==> src/rtl/piano_key_select.sv <==
// piano_key_select: debounces eight piano keys (A4..A5, A-major scale) and
// selects one note with last-pressed-wins priority. Produces the tone
// counter terminal count (period), a gate (note_on), the selected index and
// a one-cycle pulse whenever the (note_on, note_idx) pair changes.
`timescale 1ns/1ps

module piano_key_select #(
  parameter int unsigned DEBOUNCE_CYCLES = 250000
) (
  input  logic        clk,
  input  logic        reset,
  input  logic [7:0]  keys,
  output logic [15:0] period,
  output logic        note_on,
  output logic [2:0]  note_idx,
  output logic        note_change
);

  localparam int unsigned NKEYS    = 8;
  localparam int unsigned IDX_W    = 3;
  localparam int unsigned PERIOD_W = 16;
  localparam int unsigned CNT_W    = (DEBOUNCE_CYCLES > 1) ? $clog2(DEBOUNCE_CYCLES) : 1;
  localparam logic [CNT_W-1:0] CNT_LAST = CNT_W'(DEBOUNCE_CYCLES - 1);

  typedef enum logic [0:0] {
    IDLE = 1'b0,
    PLAY = 1'b1
  } state_t;

  // Synchronizer, debounce and edge-detect state
  logic [NKEYS-1:0] s1;
  logic [NKEYS-1:0] s2;
  logic [NKEYS-1:0] db;
  logic [NKEYS-1:0] db_d;
  logic [CNT_W-1:0] cnt [NKEYS];
  logic [NKEYS-1:0] press;

  // Selection FSM state and next-state values
  state_t              state;
  state_t              state_nxt;
  logic                note_on_nxt;
  logic [IDX_W-1:0]    note_idx_nxt;
  logic [PERIOD_W-1:0] period_nxt;

  // Previous-cycle copies of the gate/index, used to detect a change
  logic                note_on_d;
  logic [IDX_W-1:0]    note_idx_d;

  // Terminal count for each note of the scale
  function automatic logic [PERIOD_W-1:0] period_rom(input logic [IDX_W-1:0] idx);
    logic [PERIOD_W-1:0] p;
    case (idx)
      3'd0:    p = 16'd56817; // A4
      3'd1:    p = 16'd50618; // B4
      3'd2:    p = 16'd45095; // C#5
      3'd3:    p = 16'd42565; // D5
      3'd4:    p = 16'd37920; // E5
      3'd5:    p = 16'd33783; // F#5
      3'd6:    p = 16'd30097; // G#5
      default: p = 16'd28408; // A5
    endcase
    return p;
  endfunction

  // Index of the highest set bit; zero when no bit is set
  function automatic logic [IDX_W-1:0] highest_idx(input logic [NKEYS-1:0] v);
    logic [IDX_W-1:0] r;
    r = '0;
    for (int i = 0; i < int'(NKEYS); i++) begin
      if (v[i]) r = IDX_W'(i);
    end
    return r;
  endfunction

  // Two-flop synchronizer for the asynchronous buttons
  always_ff @(posedge clk) begin
    if (reset) begin
      s1 <= '0;
      s2 <= '0;
    end else begin
      s1 <= keys;
      s2 <= s1;
    end
  end

  // Per-key debounce: accept a change only after it has been stable long enough
  always_ff @(posedge clk) begin
    if (reset) begin
      db <= '0;
      for (int i = 0; i < int'(NKEYS); i++) begin
        cnt[i] <= '0;
      end
    end else begin
      for (int i = 0; i < int'(NKEYS); i++) begin
        if (s2[i] == db[i]) begin
          cnt[i] <= '0;
        end else if (cnt[i] == CNT_LAST) begin
          db[i]  <= s2[i];
          cnt[i] <= '0;
        end else begin
          cnt[i] <= cnt[i] + CNT_W'(1);
        end
      end
    end
  end

  // Delayed debounced state for press detection
  always_ff @(posedge clk) begin
    if (reset) begin
      db_d <= '0;
    end else begin
      db_d <= db;
    end
  end

  // Rising edge of each debounced key
  assign press = db & ~db_d;

  // FSM state register
  always_ff @(posedge clk) begin
    if (reset) begin
      state <= IDLE;
    end else begin
      state <= state_nxt;
    end
  end

  // Next state and next outputs; a press always beats a release of the current key
  always_comb begin
    state_nxt    = state;
    note_on_nxt  = note_on;
    note_idx_nxt = note_idx;
    period_nxt   = period;
    case (state)
      IDLE: begin
        if (|press) begin
          state_nxt    = PLAY;
          note_on_nxt  = 1'b1;
          note_idx_nxt = highest_idx(press);
          period_nxt   = period_rom(highest_idx(press));
        end
      end
      PLAY: begin
        if (|press) begin
          note_idx_nxt = highest_idx(press);
          period_nxt   = period_rom(highest_idx(press));
        end else if (!db[note_idx]) begin
          if (|db) begin
            note_idx_nxt = highest_idx(db);
            period_nxt   = period_rom(highest_idx(db));
          end else begin
            state_nxt   = IDLE;
            note_on_nxt = 1'b0;
          end
        end
      end
      default: begin
        state_nxt = IDLE;
      end
    endcase
  end

  // Registered note outputs; period is only loaded together with a new index
  always_ff @(posedge clk) begin
    if (reset) begin
      note_on  <= 1'b0;
      note_idx <= '0;
      period   <= '0;
    end else begin
      note_on  <= note_on_nxt;
      note_idx <= note_idx_nxt;
      period   <= period_nxt;
    end
  end

  // Pulse one cycle after the gate or index changes
  always_ff @(posedge clk) begin
    if (reset) begin
      note_on_d   <= 1'b0;
      note_idx_d  <= '0;
      note_change <= 1'b0;
    end else begin
      note_on_d   <= note_on;
      note_idx_d  <= note_idx;
      note_change <= (note_on != note_on_d) || (note_idx != note_idx_d);
    end
  end

endmodule

==> config.mk <==
export PLATFORM = asap7
export DESIGN_NAME = piano_key_select
export DESIGN_NICKNAME = d
export VERILOG_FILES = /design/src/rtl/piano_key_select.sv
export SDC_FILE = /design/constraint.sdc
export NUM_CORES = 1
export LEC_CHECK = 0
export ABC_AREA = 1
export ABC_CLOCK_PERIOD_IN_PS = 540
export BUFFER_PORTS_ARGS = -buffer_cell BUFx3_ASAP7_75t_R
export CAP_MARGIN = 25
export CORE_AREA = 1.2 1.2 21.7 11.7
export CORNER = TC
export CTS_CLUSTER_DIAMETER = 30
export CTS_CLUSTER_SIZE = 24
export DETAILED_ROUTE_END_ITERATION = 7
export DIE_AREA = 0 0 22.9 12.9
export PLACE_DENSITY = 0.87
export RECOVER_POWER = 100
export SLEW_MARGIN = 15
export SYNTH_ARGS = -nofsm -noshare
export SYNTH_HDL_FRONTEND = slang
export SYNTH_SLANG_ARGS = --single-unit
==> constraint.sdc <==
# times in ps, capacitances in fF
create_clock -name clk -period 540 [get_ports clk]
set_input_delay 81 -clock clk [delete_from_list [all_inputs] [get_ports clk]]
set_output_delay 81 -clock clk [all_outputs]
set_load 1 [all_outputs]
==> results of run 1 <==
==> worst paths after layout <==
| kind | start | to |
|---|---|---|
| worst max-delay path | db[7]$_SDFFE_PP0P_ | period[10]$_SDFFE_PP0P_ |
| worst min-delay path | keys[2] | s1[2]$_SDFF_PP0_ |
| worst max register to register | db[7]$_SDFFE_PP0P_ | period[10]$_SDFFE_PP0P_ |
| worst min register to register | s1[4]$_SDFF_PP0_ | s2[4]$_SDFF_PP0_ |
==> routing by layer <==
| metal | global-route usage | share of wire | up-vias |
|---|---|---|---|
| M7 | 0 | 0 | - |
| M1 | - | - | 3678 |
| M2 | 0.244 | 0.45 | 4770 |
| M4 | 0.0380 | 0.11 | 43 |
| M3 | 0.160 | 0.42 | 452 |
| M5 | 0.0183 | 0.016 | 0 |
| M6 | 0 | 0 | 0 |
==> kinds of logic (layout without fill, tap and decap cells) <==
kind of cell    Yosys count  after routing  synth area share
compound gates          192            192             0.151
buf+inv                 217            252            0.0774
simple gates            510            510             0.339
flops                   200            200             0.419
xor+xnor                 12             12            0.0138
==> sequential cells by signal, summed over array words and instances (netlist names) <==
register / flops
s1: 8
note_on: 1
s2: 8
note_on_d: 1
cnt: 144
db_d: 8
db: 8
note_idx_d: 3
note_change: 1
state: 1
period: 14
note_idx: 3
==> through the flow <==
stage                     std cells  utilization  hold WS, ps
after floorplan                1131            -         48.9
after global placement         1210        0.678         49.2
after detailed placement       1210        0.678         49.2
after CTS                      1242        0.714         6.41
after global routing           1242        0.711         2.23
final                          1242        0.711         9.54
==> where the power goes <==
group / switching, mW / internal [mW] / leakage, nW
clock network: 0.181 / 0.236 / 10.2
registers: 0.00165 / 0.439 / 43.8
logic: 0.00865 / 0.00547 / 81.0
==> layout by cell type (no fill, tap or decap), drive strengths merged, types with 15 or more instances in the layout <==
cell	synthesis	final
AOI21	56	56
AND3	126	126
OR3	29	29
DFFHQN	200	200
AND2	51	51
AND4	15	15
NOR2	105	105
BUF	30	55
OA21	27	27
INV	187	193
NAND2	147	147
OAI21	53	53
AO21	45	45
==> final cells by class <==
class | instances | area (um^2)
Clock buffer | 22 | 5.55
Inverter | 187 | 8.28
Fill cell | 1020 | 60.6
Multi-Input combinational cell | 714 | 69.9
Tap cell | 76 | 2.22
Clock inverter | 10 | 2.06
Timing Repair Buffer | 33 | 2.54
Sequential cell | 200 | 58.3
==> results by group, run 1 <==
Timing
  • Fin. Hold Viols: 0
  • Setup TNS: 0 ps
  • Max Freq: around 2100 MHz
  • Fin crit share: 0.879
  • Setup violators final: 0
  • Fin. max-slew vios: 0
  • PnR worst setup slack: 65.5 ps
  • Max Clock Skew: 7.55 ps
  • Worst-Margin Slew: 241 ps
  • Slew headroom: 0.247
  • RSZ-0062 raised after global routing: no
  • Final min period: 475 ps

Synthesis
  • Mapped Cells: 1131
  • Synthesized area: roughly 140 um^2
  • Synth top area share: 0.419
  • Yosys cell types: 32
  • Yosys warns: 1
  • Top FF cell, synth: DFFHQNx1
  • Syn nets: 1141
  • Dominant cell by count in the synthesized netlist: DFFHQNx1
  • Top cells by area, synth: DFFHQNx1 42%, NAND2x1 8.9%, AND3x1 7.9%
  • Synth area leader: DFFHQNx1
  • Yosys reg bits: 200
  • Async S/R FF share, synth: 0
  • Register area share after synthesis: 0.419
  • Synth cell count leaders: 200 x DFFHQNx1, 176 x INVx1, 142 x NAND2x1
  • Avg Cell Area, Syn: 0.123 um^2

Floorplan
  • Starting Density: 0.665
  • Chip height: 12.9 um
  • Core ar.: 209 um^2
  • Die X: 22.9 um
  • Die area: approximately 300 um^2
  • Row count: 38
  • I/O pin count: 31

Routing
  • WL M4: 241 um
  • First-pass DRT Iterations: 5
  • Routed len/inst: 1.79 um
  • Final WL: 2220 um
  • DRT iter0 DRCs: around 140
  • DRC violations left: 0
  • Antenna viol nets, final: 0
  • Via density: ~7.2
  • M3 wire len: between 900 and 1000 um
  • Via Count: 8943
  • M2 wire length: 1010 um

Power
  • Leakage: between 100 and 150 nW
  • Tot Pwr: 0.872 mW
  • PD cells: 5860 nW/um^2
  • Maximum resistive drop on vdd: 3.55 mV

Clocking
  • Cts hold-fix bufs: 0
  • Root Buffer: BUFx4
  • H-tree depth: 4
  • Post-CTS Setup Bufs: 0
  • CTS tree: done
  • Post-cts repair resize count: 0
  • Clock Tree Buf Depth: 2
  • Worst skew pair latency: 90 ps
  • Clk sinks: 200
  • CTS clk-pin slew, worst paths: 19 ps
  • CTS buffer count: 17

Place
  • Cell Area, Placed: 142 um^2
  • IO buf count: 30
  • DP Worst Slack: 125 ps
  • GP Congestion: 0.605
  • Post-DP HPWL: about 1600 um

Critical path
  • Max incr delay on CP: around 78 ps
  • CP max-delay cell: DFFHQNx1
  • R2R cell count: 12
  • Critical Path AT: between 500 and 600 ps
  • WS Path Type: reg -> reg
  • Critical path depth: 12
  • CP Capture Type: register
  • CP cell instances: INVx1 > AND2x2 > NOR2x2 > NAND2x1 > NOR2x1 > NAND2x1 > INVx1 > OAI21x1 > BUFx2 > INVx2 > NAND2x1 > AOI21x1
  • Critical path's top delay family: simple AND/OR/NAND/NOR gates
  • Worst reg-to-reg setup slack: 65 ps
  • Startpoint Class: register
  • Crit path buf inv count: 4
  • Crit path max fanout: 16
  • Critical Path RT: just over 600 ps
  • Crit path top cell by count: NAND2x1

Cells and area
  • Final instance area: 149 um^2
  • Share of layout cells above drive strength 1: 0.148
  • Layout area overhead: 6.88%
  • Diodes inserted: 0
  • Post-layout nets: between 1000 and 1500

Run status
  • Status: finished clean

Min path
  • Hold Path Class: in -> reg
  • Worst hold stages: 2

Global routing
  • GRT overflow: 0
  • First-pass GRT wire length: approximately 3700 um
  • Vias in the first global route: 7850
  • Largest net degree at the start of global routing: 32
  • Gr usage total: 0.0936

Run
  • MaxCap Viol Count: 0
(Power assumes the default switching activity.)
==> run 2, diff against run 1 <==
--- a/config.mk
+++ b/config.mk
@@ -9,13 +9,15 @@
 export ABC_CLOCK_PERIOD_IN_PS = 540
 export BUFFER_PORTS_ARGS = -buffer_cell BUFx3_ASAP7_75t_R
 export CAP_MARGIN = 25
-export CORE_AREA = 1.2 1.2 21.7 11.7
+export CELL_PAD_IN_SITES_DETAIL_PLACEMENT = 1
+export CELL_PAD_IN_SITES_GLOBAL_PLACEMENT = 1
+export CORE_AREA = 1.2 1.2 24.3 13
 export CORNER = TC
 export CTS_CLUSTER_DIAMETER = 30
 export CTS_CLUSTER_SIZE = 24
 export DETAILED_ROUTE_END_ITERATION = 7
-export DIE_AREA = 0 0 22.9 12.9
-export PLACE_DENSITY = 0.87
+export DIE_AREA = 0 0 25.5 14.2
+export PLACE_DENSITY_LB_ADDON = 0.1
 export RECOVER_POWER = 100
 export SLEW_MARGIN = 15
 export SYNTH_ARGS = -nofsm -noshare
==> results by group, run 2 (synthesis results as in run 1) <==
Cells and area
  • Final Util: 0.559 (-0.152)
  • Commonest non-fill, non-tap cell in the layout: DFFHQNx1
  • Sequential cell area: 58.3 um^2 (unchanged)
  • Max reg flops: 144 (unchanged)
  • Diodes inserted: 0 (unchanged)
  • Layout area overhead: 7.47%
  • FILL cells: 1894 (+86%)
  • Most frequent cells in the layout: 200 x DFFHQNx1, 180 x INVx1, 145 x NAND2x1
  • Post-layout nets: 1164 (+0.086%)
  • Largest reg by FF count: cnt
  • Largest regs: cnt x144, period x14
  • Multi-input gate area: 69.9 um^2 (unchanged)
  • Share of layout cells above drive strength 1: 0.150 (+0.00159)

Place
  • IO buf count: 30 (unchanged)
  • Post-DP HPWL: 1790 um (+11%)
  • DP Worst Slack: 125 ps (+0.536 ps)
  • GP Congestion: 0.568 (-6.1%)

Routing
  • Via density: 6.96 (-3.3%)
  • Via Count: 8720 (-2.5%)
  • Final WL: 2400 um (+8.1%)
  • DRT iter0 DRCs: 170 (+26%)
  • Antenna viol nets, final: 0 (unchanged)
  • First-pass DRT Iterations: 3 (-2)
  • DRC violations left: 0 (unchanged)
  • Routed len/inst: 1.91 um (+7.1%)

Timing
  • Fin. Hold Viols: 0 (unchanged)
  • Final min period: 470 ps (-4.40 ps)
  • Fin. max-slew vios: 0 (unchanged)
  • Slew headroom: 0.356 (+0.109)
  • PnR worst setup slack: 69.9 ps (+4.40 ps)
  • Max Freq: 2130 MHz (+0.94%)
  • Worst-Margin Slew: 206 ps (-34.9 ps)
  • RSZ-0062 raised after global routing: no
  • Fin crit share: 0.871 (-0.00814)
  • Setup violators final: 0 (unchanged)
  • Setup TNS: 0 ps (unchanged)
  • Max Clock Skew: 8.50 ps (+0.947 ps)

Critical path
  • CP Capture Type: register
  • WS Path Type: reg -> reg
  • Crit path top cell by count: NAND2x1
  • Critical path's top delay family: buffers and inverters
  • Crit path buf inv count: 4 (unchanged)
  • Startpoint Class: register
  • Critical Path AT: 536 ps (-15 ps)
  • CP cell instances: INVx1 > AND2x2 > NOR2x2 > NAND2x1 > NOR2x2 > NAND2x1 > INVx1 > OAI21x1 > BUFx2 > INVx2 > NAND2x1 > AOI21x1
  • Crit path max fanout: 17 (+1)
  • CP max-delay cell: BUFx2
  • Critical Path RT: 606 ps (-11 ps)
  • Max incr delay on CP: 78 ps (about the same)

Run status
  • Status: finished clean

Clocking
  • Post-cts repair resize count: 0 (unchanged)
  • CTS tree: done
  • Root Buffer: BUFx8
  • Post-CTS Setup Bufs: 0 (unchanged)
  • Clock Tree Buf Depth: 2 (unchanged)
  • CTS buffer count: 17 (unchanged)
  • Clk sinks: 200 (unchanged)
  • CTS clk-pin slew, worst paths: 15 ps (-4 ps)
  • Worst skew pair latency: 83 ps (-7 ps)
  • Cts hold-fix bufs: 0 (unchanged)
  • H-tree depth: 4 (unchanged)

Floorplan
  • Die area: 362 um^2 (+23%)
  • Chip height: 14.2 um (+10%)
  • Core ar.: 268 um^2 (+28%)
  • Die X: 25.5 um (+11%)
  • Starting Density: 0.520 (-0.145)
  • I/O pin count: 31 (unchanged)
  • Row count: 43 (+13%)

Global routing
  • Gr busiest metal: M2
  • GRT overflow: 0 (unchanged)
  • Largest net degree at the start of global routing: 32 (unchanged)
  • M4 global-route usage: 0.0324 (-0.00553)
  • First-pass GRT wire length: 3930 um (+7.2%)
  • Vias in the first global route: 8232 (+4.9%)
  • Gr usage total: 0.0842 (-0.00945)
  • M3 GRT Util: 0.140 (-0.0196)
  • M2 Resource Use GR: 0.227 (-0.0179)

Power
  • PD cells: 6270 nW/um^2 (+7.1%)
  • Maximum resistive drop on vdd: 4.17 mV (+18%)
  • Leakage: 138 nW (+1.8%)
  • Tot Pwr: 0.939 mW (+7.7%)

Run
  • MaxCap Viol Count: 0 (unchanged)

Min path
  • Hold Path Class: in -> reg
-- run 2: cell types whose count changed in the layout (fill, tap and decap cells not counted), sizes merged --
cell	before	now
INV	193	192
BUF	55	61
CKINVDC	4	0
-- run 2: layer usage --
layer	share of wire	routed length, um
M2	0.51	1230
M3	0.41	977
M4	0.070	169
M5	0.010	25
M6	0	0
M7	0	0
-- run 2: area by class of cell --
class	instances	share of cell area
Multi-Input combinational cell	714	0.467
Timing Repair Buffer	34	0.0174
Sequential cell	200	0.390
Tap cell	86	0.0168
Clock buffer	27	0.0508
Inverter	187	0.0554
Clock inverter	5	0.00302
-- run 2: through the flow --
| stage | cell area, um^2 | cells | hold slack [ps] |
|---|---|---|---|
| global route | 150 | 1253 | 15.6 |
| global placement | 142 | 1220 | 49.1 |
| floorplan | 139 | 1131 | 48.9 |
| CTS | 150 | 1252 | 18.2 |
| finish | 150 | 1253 | 20.0 |
| detailed placement | 142 | 1220 | 49.8 |
-- run 2: power breakdown --
| group | switching, mW | leakage (nW) | internal (mW) | total (mW) |
|---|---|---|---|---|
| registers | 0.00162 | 43.8 | 0.443 | 0.444 |
| clock network | 0.177 | 12.4 | 0.303 | 0.480 |
| logic | 0.00876 | 81.3 | 0.00545 | 0.0143 |
| total | 0.188 | 138 | 0.751 | 0.939 |
-- run 2: final timing paths --
path,start,cells past startpoint,slack [ps],endpoint
worst min register to register,s1[1]$_SDFF_PP0_,1,44,s2[1]$_SDFF_PP0_
worst max register to register,db[7]$_SDFFE_PP0P_,12,70,period[10]$_SDFFE_PP0P_
worst min-delay path,keys[1],2,20,s1[1]$_SDFF_PP0_
worst max-delay path,db[7]$_SDFFE_PP0P_,12,70,period[10]$_SDFFE_PP0P_
==> run 3, diff against run 2 <==
--- a/config.mk
+++ b/config.mk
@@ -17,8 +17,8 @@
 export CTS_CLUSTER_SIZE = 24
 export DETAILED_ROUTE_END_ITERATION = 7
 export DIE_AREA = 0 0 25.5 14.2
-export PLACE_DENSITY_LB_ADDON = 0.1
-export RECOVER_POWER = 100
+export PLACE_DENSITY_LB_ADDON = 0.3
+export RECOVER_POWER = 50
 export SLEW_MARGIN = 15
 export SYNTH_ARGS = -nofsm -noshare
 export SYNTH_HDL_FRONTEND = slang
==> results by group, run 3 (synthesis results as in run 1) <==
Run status
  • Status: finished, violations left
  • Failing checks: slew limit

Cells and area
  • Largest reg by FF count: cnt
  • Sequential cell area: 58.3 um^2 (unchanged)
  • Max reg flops: 144 (unchanged)
  • Post-layout nets: 1163 (-0.086%)
  • Share of layout cells above drive strength 1: 0.155 (+0.00527)
  • Diodes inserted: 0 (unchanged)
  • Multi-input gate area: 70.2 um^2 (+0.42%)
  • Commonest non-fill, non-tap cell in the layout: DFFHQNx1
  • Layout area overhead: 7.68%
  • FILL cells: 1896 (+0.11%)
  • Most frequent cells in the layout: 200 x DFFHQNx1, 177 x INVx1, 142 x NAND2x1
  • Largest regs: cnt x144, period x14

Clocking
  • CTS clk-pin slew, worst paths: 15 ps (about the same)
  • Post-CTS Setup Bufs: 0 (unchanged)
  • Clk sinks: 200 (unchanged)
  • H-tree depth: 4 (unchanged)
  • CTS tree: done
  • Post-cts repair resize count: 0 (unchanged)
  • Worst skew pair latency: 84 ps (about the same)
  • Root Buffer: BUFx8
  • CTS buffer count: 17 (unchanged)
  • Cts hold-fix bufs: 0 (unchanged)
  • Clock Tree Buf Depth: 2 (unchanged)

Power
  • Leakage: 138 nW (+0.59%)
  • Maximum resistive drop on vdd: 2.96 mV (-29%)
  • PD cells: 6250 nW/um^2 (-0.41%)

Critical path
  • Worst reg-to-reg setup slack: 140 ps (+70 ps)
  • R2R cell count: 9 (-3)
  • CP Capture Type: register
  • WS Path Type: in -> reg
  • Crit path max fanout: 33 (+16)
  • Critical path's top delay family: buffers and inverters
  • Crit path buf inv count: 3 (-1)
  • CP max-delay cell: INVx1
  • Critical Path AT: 466 ps (-70 ps)
  • CP Launch Point: reset
  • Critical R2R Launch: db[6]$_SDFFE_PP0P_
  • Critical Path RT: 600 ps (-6 ps)
  • FF-to-FF End: note_idx[0]$_SDFFE_PP0P_
  • Startpoint Class: primary input
  • Max incr delay on CP: 141 ps (+62 ps)
  • CP cell instances: BUFx2 > INVx1 > OAI21x1 > AO21x1 > NOR2x1 > INVx1 > AO21x1 > NOR2x1

Global routing
  • Vias in the first global route: 8294 (+0.75%)
  • GRT overflow: 0 (unchanged)
  • First-pass GRT wire length: 4010 um (+1.9%)
  • Largest net degree at the start of global routing: 34 (+6.3%)
  • Gr usage total: 0.0858 (+0.00166)

Floorplan
  • Die area: 362 um^2 (unchanged)
  • Chip height: 14.2 um (unchanged)
  • Die X: 25.5 um (unchanged)
  • Core ar.: 268 um^2 (unchanged)
  • Starting Density: 0.520 (unchanged)
  • Row count: 43 (unchanged)
  • I/O pin count: 31 (unchanged)

Routing
  • Routed len/inst: 1.95 um (+1.7%)
  • First-pass DRT Iterations: 3 (unchanged)
  • Antenna viol nets, final: 0 (unchanged)
  • Via Count: 8828 (+1.2%)
  • DRT iter0 DRCs: 139 (-18%)
  • Final WL: 2440 um (+1.7%)
  • Via density: 7.05 (+1.3%)
  • DRC violations left: 0 (unchanged)

Timing
  • RSZ-0062 raised after global routing: no
  • Hold slack final: 19.3 ps (-0.700 ps)
  • Setup violators final: 0 (unchanged)
  • Final min period: 406 ps (-64.4 ps)
  • Worst-Margin Slew: 357 ps (+151 ps)
  • Max Clock Skew: 10.1 ps (+1.58 ps)
  • Max Freq: 2460 MHz (+16%)
  • Fin. max-slew vios: 34 (+34)
  • Fin crit share: 0.751 (-0.119)
  • Setup TNS: 0 ps (unchanged)
  • Slew headroom: -0.116 (-0.472)
  • Fin. Hold Viols: 0 (unchanged)

Min path
  • Worst Hold Path EP: s1[2]$_SDFF_PP0_
  • HP Start: keys[2]
  • Hold Path Class: in -> reg
  • Worst hold stages: 2 (unchanged)

Place
  • IO buf count: 30 (unchanged)
  • GP Congestion: 0.555 (-2.2%)
  • Post-DP HPWL: 1810 um (+1.0%)

Run
  • MaxCap Viol Count: 0 (unchanged)
[run 3: cell types whose count changed in the layout (fill, tap and decap cells not counted), moves of 2 or more]
cell	change
BUFx2	-4
NAND2x1	-3
INVx2	+2
BUFx10	-3
INVx1	-3
NAND2x2	+3
INVx3	+2
BUFx3	+4
[run 3: final cells by class]
| type | count | area share |
|---|---|---|
| clock buffers | 26 | 0.0501 |
| multi-input cells | 714 | 0.468 |
| clock inverters | 6 | 0.00340 |
| repair buffers | 33 | 0.0173 |
| well taps | 86 | 0.0167 |
| flip-flops and latches | 200 | 0.389 |
| inverters | 187 | 0.0557 |
[run 3: power breakdown]
part	internal [mW]	switching (mW)	total, mW
Clock	0.300	0.178	0.478
Combinational	0.00555	0.00890	0.0145
Sequential	0.443	0.00167	0.444
Total	0.749	0.188	0.937
[run 3: metal layers]
layer | global-route usage | wire length, um
M6 | 0 | 0
M4 | 0.0286 | 166
M7 | 0 | 0
M5 | 0.0168 | 38
M3 | 0.145 | 1010
M2 | 0.231 | 1220
[run 3: how the worst max path moves through the flow]
| stage | cells past startpoint | slack, ps | endpoint |
|---|---|---|---|
| finish | 8 | 134 | cnt[0][68]$_SDFF_PN0_ |
| global route | 8 | 117 | cnt[0][68]$_SDFF_PN0_ |
| CTS | 9 | 155 | note_idx[0]$_SDFFE_PP0P_ |
| detailed placement | 8 | 143 | cnt[0][68]$_SDFF_PN0_ |
| global placement | 8 | 151 | cnt[0][68]$_SDFF_PN0_ |
| floorplan | 12 | 217 | period[11]$_SDFFE_PP0P_ |
[run 3: through the flow]
stage                     cell area (um^2)  power, mW  setup slack, ps  instances   util
after floorplan                        139      0.469              217       1131      -
after CTS                              150      0.942              155       1251  0.561
after global placement                 142      0.472              151       1219  0.531
final                                  150      0.937              134       1252  0.560
after detailed placement               142      0.472              143       1219  0.531
after global routing                   150      0.956              117       1252  0.560
